--- src/rtl/tx_link_pkg.sv ---
// tx_link_pkg: shared constants, FSM state type and byte-window helper for the transmit framer.
package tx_link_pkg;

    localparam int LINK_WIDTH = 64;
    localparam int LANES      = LINK_WIDTH / 8;

    localparam logic [LINK_WIDTH-1:0] DEF_TRAIN_PATTERN = 64'hBC50_BC50_BC50_BC50;
    localparam logic [LINK_WIDTH-1:0] DEF_IDLE_WORD     = 64'h0707_0707_0707_0707;

    typedef enum logic {TRAIN, DATA} state_t;

    // Selects {sw, prev}[127-8k -: 64]: the stream delayed by k bytes.
    function automatic logic [LINK_WIDTH-1:0] byte_window(
        input logic [LINK_WIDTH-1:0] sw,
        input logic [LINK_WIDTH-1:0] prev,
        input logic [2:0]            k
    );
        logic [2*LINK_WIDTH-1:0] c;
        logic [6:0]              sh;
        c  = {sw, prev};
        sh = 7'((LANES - int'(k)) * 8);
        return LINK_WIDTH'(c >> sh);
    endfunction

endpackage

--- src/rtl/byte_skew.sv ---
// byte_skew: two-word stream buffer with registered byte-window output and training flag.
module byte_skew
    import tx_link_pkg::*;
(
    input  logic                  clk,
    input  logic                  rst,
    input  logic [LINK_WIDTH-1:0] w,
    input  logic [2:0]            k,
    input  logic                  tf,
    output logic [LINK_WIDTH-1:0] dout,
    output logic                  training
);

    logic [LINK_WIDTH-1:0] r_sw;
    logic [LINK_WIDTH-1:0] r_prev;
    logic                  r_tf;
    logic                  r_tp;

    always_ff @(posedge clk) begin
        if (rst) begin
            r_sw     <= '0;
            r_prev   <= '0;
            r_tf     <= 1'b0;
            r_tp     <= 1'b0;
            dout     <= '0;
            training <= 1'b0;
        end else begin
            r_sw     <= w;
            r_prev   <= r_sw;
            r_tf     <= tf;
            r_tp     <= r_tf;
            dout     <= byte_window(r_sw, r_prev, k);
            // With a skew, an output word can carry bytes of the older word too.
            training <= (k == 3'd0) ? r_tf : (r_tf | r_tp);
        end
    end

endmodule

--- src/rtl/tx_align_framer.sv ---
// tx_align_framer: training-sequence generator and payload/idle framer with optional byte pre-skew.
module tx_align_framer
    import tx_link_pkg::*;
#(
    parameter int               WIDTH         = LINK_WIDTH,
    parameter int               TRAIN_WORDS   = 16,
    parameter logic [WIDTH-1:0] TRAIN_PATTERN = DEF_TRAIN_PATTERN,
    parameter logic [WIDTH-1:0] IDLE_WORD     = DEF_IDLE_WORD
) (
    input  logic             clk,
    input  logic             rst,
    input  logic             bypass,
    input  logic [2:0]       offset,
    input  logic             train_req,
    input  logic [WIDTH-1:0] s_data,
    input  logic             s_valid,
    output logic             s_ready,
    output logic [WIDTH-1:0] dout,
    output logic             training
);

    state_t           r_state;
    state_t           w_state_nxt;
    logic [7:0]       r_cnt;
    logic [7:0]       w_cnt_nxt;
    logic [WIDTH-1:0] w_word;
    logic [2:0]       w_k;

    always_ff @(posedge clk) begin
        if (rst) begin
            r_state <= bypass ? DATA : TRAIN;
            r_cnt   <= '0;
        end else begin
            r_state <= w_state_nxt;
            r_cnt   <= w_cnt_nxt;
        end
    end

    always_comb begin
        w_state_nxt = r_state;
        w_cnt_nxt   = '0;
        if (bypass) begin
            w_state_nxt = DATA;
        end else if (r_state == TRAIN) begin
            if (!train_req && r_cnt == 8'(TRAIN_WORDS - 1))
                w_state_nxt = DATA;
            else if (!train_req)
                w_cnt_nxt = r_cnt + 8'd1;
        end else if (train_req) begin
            w_state_nxt = TRAIN;
        end
    end

    assign s_ready = (r_state == DATA);
    assign w_word  = (r_state == TRAIN) ? TRAIN_PATTERN : (s_valid ? s_data : IDLE_WORD);
    assign w_k     = bypass ? 3'd0 : offset;

    byte_skew u_skew (
        .clk      (clk),
        .rst      (rst),
        .w        (w_word),
        .k        (w_k),
        .tf       (r_state == TRAIN),
        .dout     (dout),
        .training (training)
    );

endmodule

--- config.mk ---
export PLATFORM = asap7
export DESIGN_NAME = tx_align_framer
export DESIGN_NICKNAME = d
export VERILOG_FILES = /design/src/rtl/tx_link_pkg.sv /design/src/rtl/byte_skew.sv /design/src/rtl/tx_align_framer.sv
export SDC_FILE = /design/constraint.sdc
export NUM_CORES = 1
export LEC_CHECK = 0
export BUFFER_PORTS_ARGS = -buffer_cell BUFx2_ASAP7_75t_R
export CAP_MARGIN = 20
export CORE_UTILIZATION = 64
export CORNER = WC
export DETAILED_ROUTE_END_ITERATION = 16
export HOLD_SLACK_MARGIN = 3.0
export PLACE_DENSITY = 0.95
export SLEW_MARGIN = 20
export SYNTH_ARGS = -nofsm -noshare
export SYNTH_HDL_FRONTEND = slang
export SYNTH_SLANG_ARGS = --single-unit
--- constraint.sdc ---
# times in ps, capacitances in fF
create_clock -name clk -period 1232 [get_ports clk]
set_input_delay 246.4 -clock clk [delete_from_list [all_inputs] [get_ports clk]]
set_output_delay 246.4 -clock clk [all_outputs]
set_load 2 [all_outputs]
==> results.yml, run 1 <==
global_route:
  grt_use_m3_pct: 28.6
  use_m2_pct: 30.7
  grt_max_degree: 72
  grt_use_m4_pct: 5.92
  track_usage_pct: 14.0
  grt_pass1_wl_um: 5770
  grt_pass1_vias: 10800
  grt-ovfl-total: 0
  grt_most_used_layer: "M2"
synthesis:
  synth_fa_ha_area_share_pct: 0
  seq_area_frac_synth_pct: 35.6
  synthArstFlopShare_pct: 0
  synth_comb_area_leader: "compound AO/OA/AOI/OAI gates"
  synthSimpleGateAreaFrac_pct: 19.3
  netlist.area_leader.share_pct: 35.6
  yosysTopAreaCell: "DFFHQNx1"
  synth_cells: 1226
  synth_flop_cell: "DFFHQNx1"
  yosys_register_bits: 199
  synth_compound_area_share_pct: 35.8
  synthesis.area_um2: 163
  synthDistinctLibCells: 37
  synth_area_leaders: "DFFHQNx1 (36%), OA21x2 (8.9%), AOI211x1 (8.5%), AND3x1 (5.6%), BUFx2 (4.8%)"
  synth-xor-area-share_pct: 0.492
  avgSynthCellArea_um2: 0.133
  synth_nets: 1298
  yosysWarnings: 1
critical_path:
  slowest_delay_ps: 171
  critPathKind: "primary input to flop"
  cp.arrival_ps: 932
  path_max_fanout: 64
  r2r_slack_ps: 847
  timing.reg2reg.worst_path_depth: 5
  r2r_end: "r_cnt[7]"
  critPathLaunchType: "primary input"
  worstPathRequired_ps: 1330
  endpoint_kind: "flop"
  worstPathCellList: "BUFx3 -> INVx4 -> BUFx2 -> NAND3x1 -> AO21x1 -> OA21x2 -> OA211x2"
  slowest_stage: "NAND3x1"
  r2r_start: "r_cnt[0]"
clock_network:
  cts_hold_buf: 0
  cts-root-buf: "BUFx4"
  clk_latency_ps: 130
  cts_post_setup_buffers_inserted: 0
  tritoncts: "built"
  cts.sinks: 199
  post_cts_resized: 0
  cts_buffer_depth: 2
  cts.clk_slew.worst_paths_ps: 28
  htreeDepth: 4
  cts_buffers: 17
outcome:
  status: "finished clean"
detailed_routing:
  vias: 12200
  drtPass1Iterations: 4
  ant_nets: 0
  drt-total-wl_um: 3840
  viasPerCell: 8.70
  drt_iter0_markers: 418
  drc: 0
  post_drt_wl_per_cell_um: 2.73
power_and_ir_drop:
  ir_drop_uv: 1130
  power_density_nw_per_um2: 2180
  clkPwrFrac_pct: 33.5
  p_leak_uw: 2.02
  cellInternalPower_uw: 267
  swShare_pct: 30.0
  comb_power_share_pct: 22.3
  p_seq_share_pct: 44.2
  p_switching_uw: 115
layout:
  finalNonFillerCells: 1406
  syn_to_final_growth_pct: 8.22
  nets: 1349
  fin_util_pct: 70.9
  n_antenna_cell: 0
  layout-drive-gt1-share_pct: 34.7
  layout_common_cells: "DFFHQNx1 (199), BUFx2 (147), OA21x2 (142), AND3x1 (105), INVx1 (96)"
  final_common_cell: "DFFHQNx1"
worst_hold_path:
  holdPathStages: 1
  hold_path.class: "flop to flop"
  min_from: "u_skew.r_tf"
  hold_end: "u_skew.r_tp"
sta:
  worst_pin_slew_ps: 256
  finalCritPeriodShare_pct: 67.6
  fin_ws_ps: 399
  whs_ps: 77.6
  slew_headroom_pct: 20.0
  finalMaxSlewViolations: 0
  finalSetupViolCount: 0
  finalHoldViolations: 0
  finClkSkew_ps: 9.27
  max_freq_ghz: 1.20
  rsz0062_at_grt: "no"
  setup-tns-final_ps: 0
  min_period_ps: 833
floorplanning:
  initial_core_util_pct: 65.5
  io-pin-count: 138
  core-area_um2: 249
  die_area_um2: 322
  fp.dieW_um: 18.0
  fp-row-count: 58
  die_h_um: 18.0
flow_run:
  maxCapViolCount: 0
placement:
  pre_cts_ws_ps: 307
  place.gp.congestion: 0.628
  dp_cells: 1370
  port_buffers: 137
  hpwlAfterDp_um: 2600
## how the worst max path moves through the flow
stage               slack (ps)       from  cells past startpoint              end
finish                     399     bypass                      7  u_skew.dout[12]
global route               403  offset[0]                      8  u_skew.dout[50]
CTS                        424  offset[0]                      8  u_skew.dout[50]
detailed placement         307  offset[0]                      8  u_skew.dout[50]
global placement           323     bypass                      7  u_skew.dout[12]
floorplan                  640  offset[0]                      8  u_skew.dout[24]
## metal layers
layer	routed length [um]	share of wire (%)
M6	0	0
M3	1860	48
M4	653	17
M7	0	0
M2	1210	32
M5	119	3.1
## layout make-up
cell class | instances | area [um2]
Clock buffer | 20 | 4.45
Fill cell | 1064 | 72.3
Multi-Input combinational cell | 800 | 90.5
Inverter | 98 | 4.34
Timing Repair Buffer | 161 | 13.1
Clock inverter | 12 | 2.60
Sequential cell | 199 | 58.0
Tap cell | 116 | 3.38
## synth_stat cells, drive strengths merged, types with 22 or more instances
cell type / count
DFFHQN: 199
OA21: 142
BUF: 129
AND3: 108
INV: 98
AO21: 81
AOI211: 79
NOR2: 74
OR3: 73
OA211: 42
OA31: 31
AOI21: 28
NOR3: 22
OAI21: 22
## cells by family (layout without fill, tap and decap cells)
group           after synthesis  count (layout)
compound gates              462             462
simple gates                333             333
buf+inv                     227             291
flops                       199             199
xor+xnor                      5               5
## state kept, by name (all words and copies together), names as in the netlist
signal           flops
u_skew.r_tf          1
u_skew.r_sw         64
u_skew.dout         64
u_skew.training      1
s_ready              1
u_skew.r_prev       59
r_cnt                8
u_skew.r_tp          1
## stage by stage
stage | power [uW] | cell area (um2)
floorplan | 244 | 163
global placement | 256 | 168
detailed placement | 258 | 168
CTS | 381 | 175
global route | 391 | 176
finish | 385 | 176
## power by group through the flow
stage	sequential, uW	combinational, uW	clock [uW]
finish	170	85.7	129
global route	170	88.3	132
CTS	170	83.3	128
detailed placement	175	82.7	0
global placement	175	81.5	0
floorplan	173	71.0	0
## worst max-delay path, delay by kind of cell
| family | cells | cell delay, ps |
|---|---|---|
| simple gates | 1 | 171 |
| compound gates | 3 | 128 |
| buf+inv | 3 | 345 |
(Power assumes the default switching activity.)
==> inputs of run 2 (changes only) <==
- ABC_AREA: unset -> 1
- CORE_UTILIZATION: 64 -> 54
- PLACE_DENSITY: 0.95 -> 0.89
- clock period: 1232 -> 760 ps (I/O delays scaled with it)
==> run 2 against run 1 <==
Worst hold slack got worse by 36 ps; area after synthesis decreased by 0.30%; clock power increased by 64%; final cell count increased by 12%; synthesized cell count increased by 10%; flip-flop and latch count decreased by 2; critical path depth increased by 2; largest cell class unchanged; largest power group unchanged.
==> results.yml, run 2 <==
sta:
  fin_ws_ps: 226
  finClkSkew_ps: 10.6
  max_freq_ghz: 1.87
  worst_pin_slew_ps: 248
  min_period_ps: 534
  rsz0062_at_grt: "no"
  setup-tns-final_ps: 0
  finalMaxSlewViolations: 0
  finalSetupViolCount: 0
  slew_headroom_pct: 22.4
  finalCritPeriodShare_pct: 70.3
  finalHoldViolations: 0
critical_path:
  slowest_stage: "BUFx5"
  endpoint_kind: "flop"
  timing.reg2reg.worst_path_depth: 3
  cpMostUsedCell: "BUFx5"
  r2r_end: "u_skew.r_sw[50]"
  critPathLaunchType: "primary input"
  critPathKind: "primary input to flop"
  slowest_delay_ps: 95
  path_max_fanout: 25
  critPathLaunch: "offset[0]"
  crit_end: "u_skew.dout[0]"
  cp.arrival_ps: 634
  worstPathCellList: "BUFx2 -> BUFx5 -> NAND3x1 -> NAND2x2 -> BUFx5 -> NAND2x1 -> AND2x2 -> AO21x1 -> NOR2x1"
  worstPathRequired_ps: 860
  r2r_slack_ps: 382
  r2r_start: "s_ready"
placement:
  hpwlAfterDp_um: 2610
  port_buffers: 137
  place.gp.congestion: 0.599
  dpl_cell_area_um2: 172
  pre_cts_ws_ps: 104
detailed_routing:
  viasPerCell: 7.10
  m2_length_um: 1410
  wl_m4_um: 497
  ant_nets: 0
  wl_m3_um: 1410
  drc: 0
  post_drt_wl_per_cell_um: 2.13
  drt_iter0_markers: 300
  drt-total-wl_um: 3370
  drtPass1Iterations: 4
  vias: 11200
synthesis:
  synthArstFlopShare_pct: 0
  synth_area_leaders: "DFFHQNx1 (35%), OAI21x1 (13%), NAND2x1 (13%), AOI21x1 (9.8%), NOR2x1 (6.2%)"
  yosysTopAreaCell: "DFFHQNx1"
  synthDistinctLibCells: 28
  synth_comb_area_leader: "compound AO/OA/AOI/OAI gates"
  synthesis.area_um2: 162
  synth_flop_cell: "DFFHQNx1"
  avgSynthCellArea_um2: 0.121
  synthSimpleGateAreaFrac_pct: 23.5
  netlist.area_leader.share_pct: 35.4
  synth_fa_ha_area_share_pct: 0
  yosysWarnings: 1
  synth_cells: 1348
  yosys_register_bits: 197
  synthTopCellsByCount: "NAND2x1 (233), DFFHQNx1 (197), OAI21x1 (178)"
  synth-xor-area-share_pct: 0.197
  seq_area_frac_synth_pct: 35.4
  synth.most_common_cell: "NAND2x1"
  synth_compound_area_share_pct: 32.1
  synth_nets: 1420
clock_network:
  post_cts_resized: 0
  htreeDepth: 4
  cts_post_setup_buffers_inserted: 0
  tritoncts: "built"
  cts_buffer_depth: 2
  cts_buffers: 17
  cts-root-buf: "BUFx4"
  cts_hold_buf: 0
  cts.clk_slew.worst_paths_ps: 34
  clk_latency_ps: 132
  cts.sinks: 197
layout:
  final_area_um2: 181
  layout-drive-gt1-share_pct: 21.2
  largest_registers: "u_skew.dout x64, u_skew.r_sw x64, u_skew.r_prev x57"
  n_antenna_cell: 0
  syn_to_final_growth_pct: 11.2
  multiInputGateArea_um2: 90.7
  nets: 1510
  filler_cell_count: 1491
  layout_common_cells: "NAND2x1 (233), DFFHQNx1 (197), OAI21x1 (178), BUFx2 (148), AOI21x1 (137)"
  seq_area_um2: 57.4
  final_common_cell: "NAND2x1"
power_and_ir_drop:
  ir_drop_uv: 1670
  power_density_nw_per_um2: 3430
  fin_total_pwr_uw: 619
  p_leak_uw: 2.10
flow_run:
  maxCapViolCount: 0
floorplanning:
  fp.dieW_um: 19.3
  io-pin-count: 138
  initial_core_util_pct: 55.3
  fp-row-count: 63
  die_area_um2: 374
  core-area_um2: 294
  die_h_um: 19.3
global_route:
  grt-ovfl-total: 0
  grt_pass1_wl_um: 5280
  grt_max_degree: 56
  track_usage_pct: 11.2
  grt_pass1_vias: 10100
outcome:
  status: "finished clean"
worst_hold_path:
  hold_path.class: "primary input to flop"
## run 2: cell count changes in the layout (fill, tap and decap cells not counted), sizes merged, moves of 79 or more
cell    delta
AND3      -83
AOI21    +109
AOI211    -79
NAND2    +215
OA21      -96
OAI21    +156
## run 2: cell families after synthesis
logic type                Yosys count
AOI/OAI and AO/OA                 478
and+or+nand+nor                   430
buffers and inverters             241
DFF                               197
xor gates and xnor gates            2
## run 2: worst max-delay path, delay by kind of cell
| family | cells | cell delay (ps) |
|---|---|---|
| AO/OA/AOI/OAI | 1 | 33 |
| buffers and inverters | 3 | 237 |
| AND/OR/NAND/NOR | 5 | 202 |
## run 2: stage by stage
stage | hold WS (ps) | util, % | instances
2_1_floorplan | 74.5 | - | 1348
3_3_place_gp | 80.0 | 58.2 | 1541
3_5_place_dp | 80.0 | 58.4 | 1543
4_1_cts | 40.1 | 61.4 | 1575
5_1_grt | 35.2 | 61.4 | 1577
6_report | 41.9 | 61.4 | 1577
## run 2: worst min-delay path by stage
stage,cells after the start,slack [ps],to,start
detailed placement,1,80,u_skew.r_prev[19],u_skew.r_sw[19]
floorplan,1,74,u_skew.r_tp,u_skew.r_tf
CTS,2,40,u_skew.r_sw[55],s_data[55]
finish,2,42,u_skew.r_sw[35],s_data[35]
global route,2,35,u_skew.r_sw[35],s_data[35]
global placement,1,80,u_skew.r_prev[19],u_skew.r_sw[19]
## run 2: cell type report
class | instances | share of cell area [%]
inverter | 138 | 3.41
clock inverter | 15 | 2.95
clock buffer | 17 | 1.86
tap | 126 | 2.03
timing repair buffer | 174 | 7.73
sequential | 197 | 31.8
multi-input combinational | 910 | 50.2
## run 2: per-layer routing
metal / vias to the layer above / GRT usage [%] / part of all wire (%)
M4: 63 / 4.71 / 15
M3: 787 / 18.8 / 42
M7: - / 0 / 0
M1: 4517 / - / -
M5: 0 / 1.82 / 1.7
M6: 0 / 0 / 0
M2: 5828 / 29.9 / 42
## run 2: power by group
part	switching, uW	internal (uW)
clock	118	92.8
combinational	83.3	51.2
sequential	11.2	261
total	212	405
==> inputs of run 3 (changes only) <==
- ABC_AREA: 1 -> 0
- clock period: 760 -> 460 ps (I/O delays scaled with it)
==> run 3 against run 2 <==
Core utilization up 2.3 points; global-route usage up 1.7 points; count of clock-buffer cells in the layout unchanged; clock power is 47% higher; power up 64%; die area up 0.27%; routed wire length is 19% higher; via count increased by 15%.
==> results.yml, run 3 (same netlist as run 1, synthesis figures left out) <==
outcome:
  status: "finished clean"
layout:
  final_common_cell: "BUFx2"
  filler_cell_count: 1327
  syn_to_final_growth_pct: 17.1
  finalNonFillerCells: 1577
  n_antenna_cell: 0
  layout-drive-gt1-share_pct: 41.9
  largest_registers: "u_skew.dout x64, u_skew.r_sw x64, u_skew.r_prev x59"
  seq_area_um2: 58.0
  nets: 1508
  multiInputGateArea_um2: 90.5
  layout_common_cells: "BUFx2 (248), DFFHQNx1 (199), OA21x2 (142), AND3x1 (105), INVx1 (96)"
power_and_ir_drop:
  power_density_nw_per_um2: 5340
  p_leak_uw: 2.23
  ir_drop_uv: 2310
clock_network:
  cts_buffers: 17
  cts_buffer_depth: 2
  cts.clk_slew.worst_paths_ps: 31
  tritoncts: "built"
  clk_latency_ps: 134
  htreeDepth: 4
  post_cts_resized: 0
  cts-root-buf: "BUFx4"
  cts.sinks: 199
critical_path:
  critPathKind: "flop to primary output"
  endpoint_kind: "primary output"
  worstPathRequired_ps: 368
  cp.arrival_ps: 305
  r2r_start: "r_cnt[0]"
  critical-path-top-delay-family: "flip-flops"
  slowest_delay_ps: 95
  cp.depth: 2
  critPathLaunchType: "flop"
  timing.reg2reg.worst_path_depth: 5
  worstPathCellList: "INVx1 -> BUFx2"
  r2r_slack_ps: 71
  critPathBufInv: 2
  critPathLaunch: "s_ready"
  slowest_stage: "DFFHQNx1"
  r2r_end: "r_cnt[7]"
  path_max_fanout: 3
placement:
  place.gp.congestion: 0.641
  port_buffers: 137
  dp_cells: 1477
  hpwlAfterDp_um: 2920
global_route:
  grt_max_degree: 52
  grt_pass1_wl_um: 6070
  grt-ovfl-total: 0
  track_usage_pct: 12.9
  grt_pass1_vias: 11800
sta:
  finalHoldViolations: 0
  finClkSkew_ps: 12.1
  max_freq_ghz: 2.52
  finalMaxSlewViolations: 0
  finalCritPeriodShare_pct: 86.2
  worst_pin_slew_ps: 199
  min_period_ps: 397
  whs_ps: 9.26
  finalSetupViolCount: 0
  slew_headroom_pct: 37.9
  rsz0062_at_grt: "no"
floorplanning:
  fp.dieW_um: 19.4
  fp-row-count: 64
  initial_core_util_pct: 54.4
  die_area_um2: 375
  core-area_um2: 300
  die_h_um: 19.4
  io-pin-count: 138
detailed_routing:
  viasPerCell: 8.18
  wl_m3_um: 1970
  vias: 12900
  drt-total-wl_um: 3990
  ant_nets: 0
  drt_iter0_markers: 307
  wl_m4_um: 651
  drtPass1Iterations: 4
  drc: 0
  m2_length_um: 1250
  post_drt_wl_per_cell_um: 2.53
worst_hold_path:
  min_from: "s_data[55]"
  holdPathStages: 3
  hold_end: "u_skew.r_sw[55]"
  hold_path.class: "primary input to flop"
flow_run:
  maxCapViolCount: 0
==> run 3: changes by cell type in the layout (fill, tap and decap cells not counted), moves of 41 or more <==
cell | previous run | this run
AND3x1 | 25 | 105
BUFx2 | 148 | 248
OAI21x1 | 178 | 22
NOR2x1 | 115 | 74
OA21x2 | 46 | 142
BUFx6f | 5 | 49
AOI21x1 | 137 | 28
NAND2x1 | 233 | 18
OR3x1 | 2 | 73
AOI211x1 | 0 | 79
OA211x2 | 0 | 42
==> run 3: power by group <==
| group | switching, uW | internal [uW] |
|---|---|---|
| clock | 169 | 141 |
| sequential | 20.9 | 433 |
| combinational | 127 | 125 |
==> run 3: cell type report <==
class / count / share of cell area, %
Inverter: 98 / 2.28
Tap cell: 128 / 1.96
Multi-Input combinational cell: 800 / 47.4
Sequential cell: 199 / 30.4
Clock inverter: 15 / 1.86
Timing Repair Buffer: 320 / 14.3
Clock buffer: 17 / 1.76
==> run 3: timing repair <==
action                                  4_1_cts  5_1_grt
hold endpoints to repair                     65        5
hold buffers                                 65        3
setup buffers                                 0        0
endpoints found under the setup margin        0        0
==> run 3: worst reg2reg max path, delay by kind of cell, from the launching register on <==
kind | cells | stage delay, ps
XOR/XNOR | 1 | 49
flip-flops | 1 | 106
AND/OR/NAND/NOR | 4 | 218
==> run 3: metal layers <==
layer  global-route usage (%)  vias up  share of wire, %
M1                          -     4803                 -
M2                       28.5     6651                31
M3                       26.6     1307                49
M4                       4.56      142                16
M5                       3.00        0               2.9
M6                          0        0                 0
M7                          0        -                 0
==> run 3: per-stage QoR <==
step                total power (uW)  worst slack, ps  TNS [ps]  instance area [um2]  util [%]
CTS                             1010             62.1         0                  191      63.6
floorplan                        650             22.4         0                  163         -
global route                    1040             45.7         0                  191      63.7
detailed placement               710            -15.3      -109                  179      59.7
finish                          1020             63.3         0                  191      63.7
global placement                 707            -8.42     -31.4                  179      59.7
==> run 3: worst max-delay path by stage <==
stage	end	slack [ps]
after floorplan	u_skew.dout[24]	22
after CTS	s_ready	62
after global routing	s_ready	46
after detailed placement	u_skew.dout[12]	-15
after global placement	u_skew.dout[12]	-8
final	s_ready	63
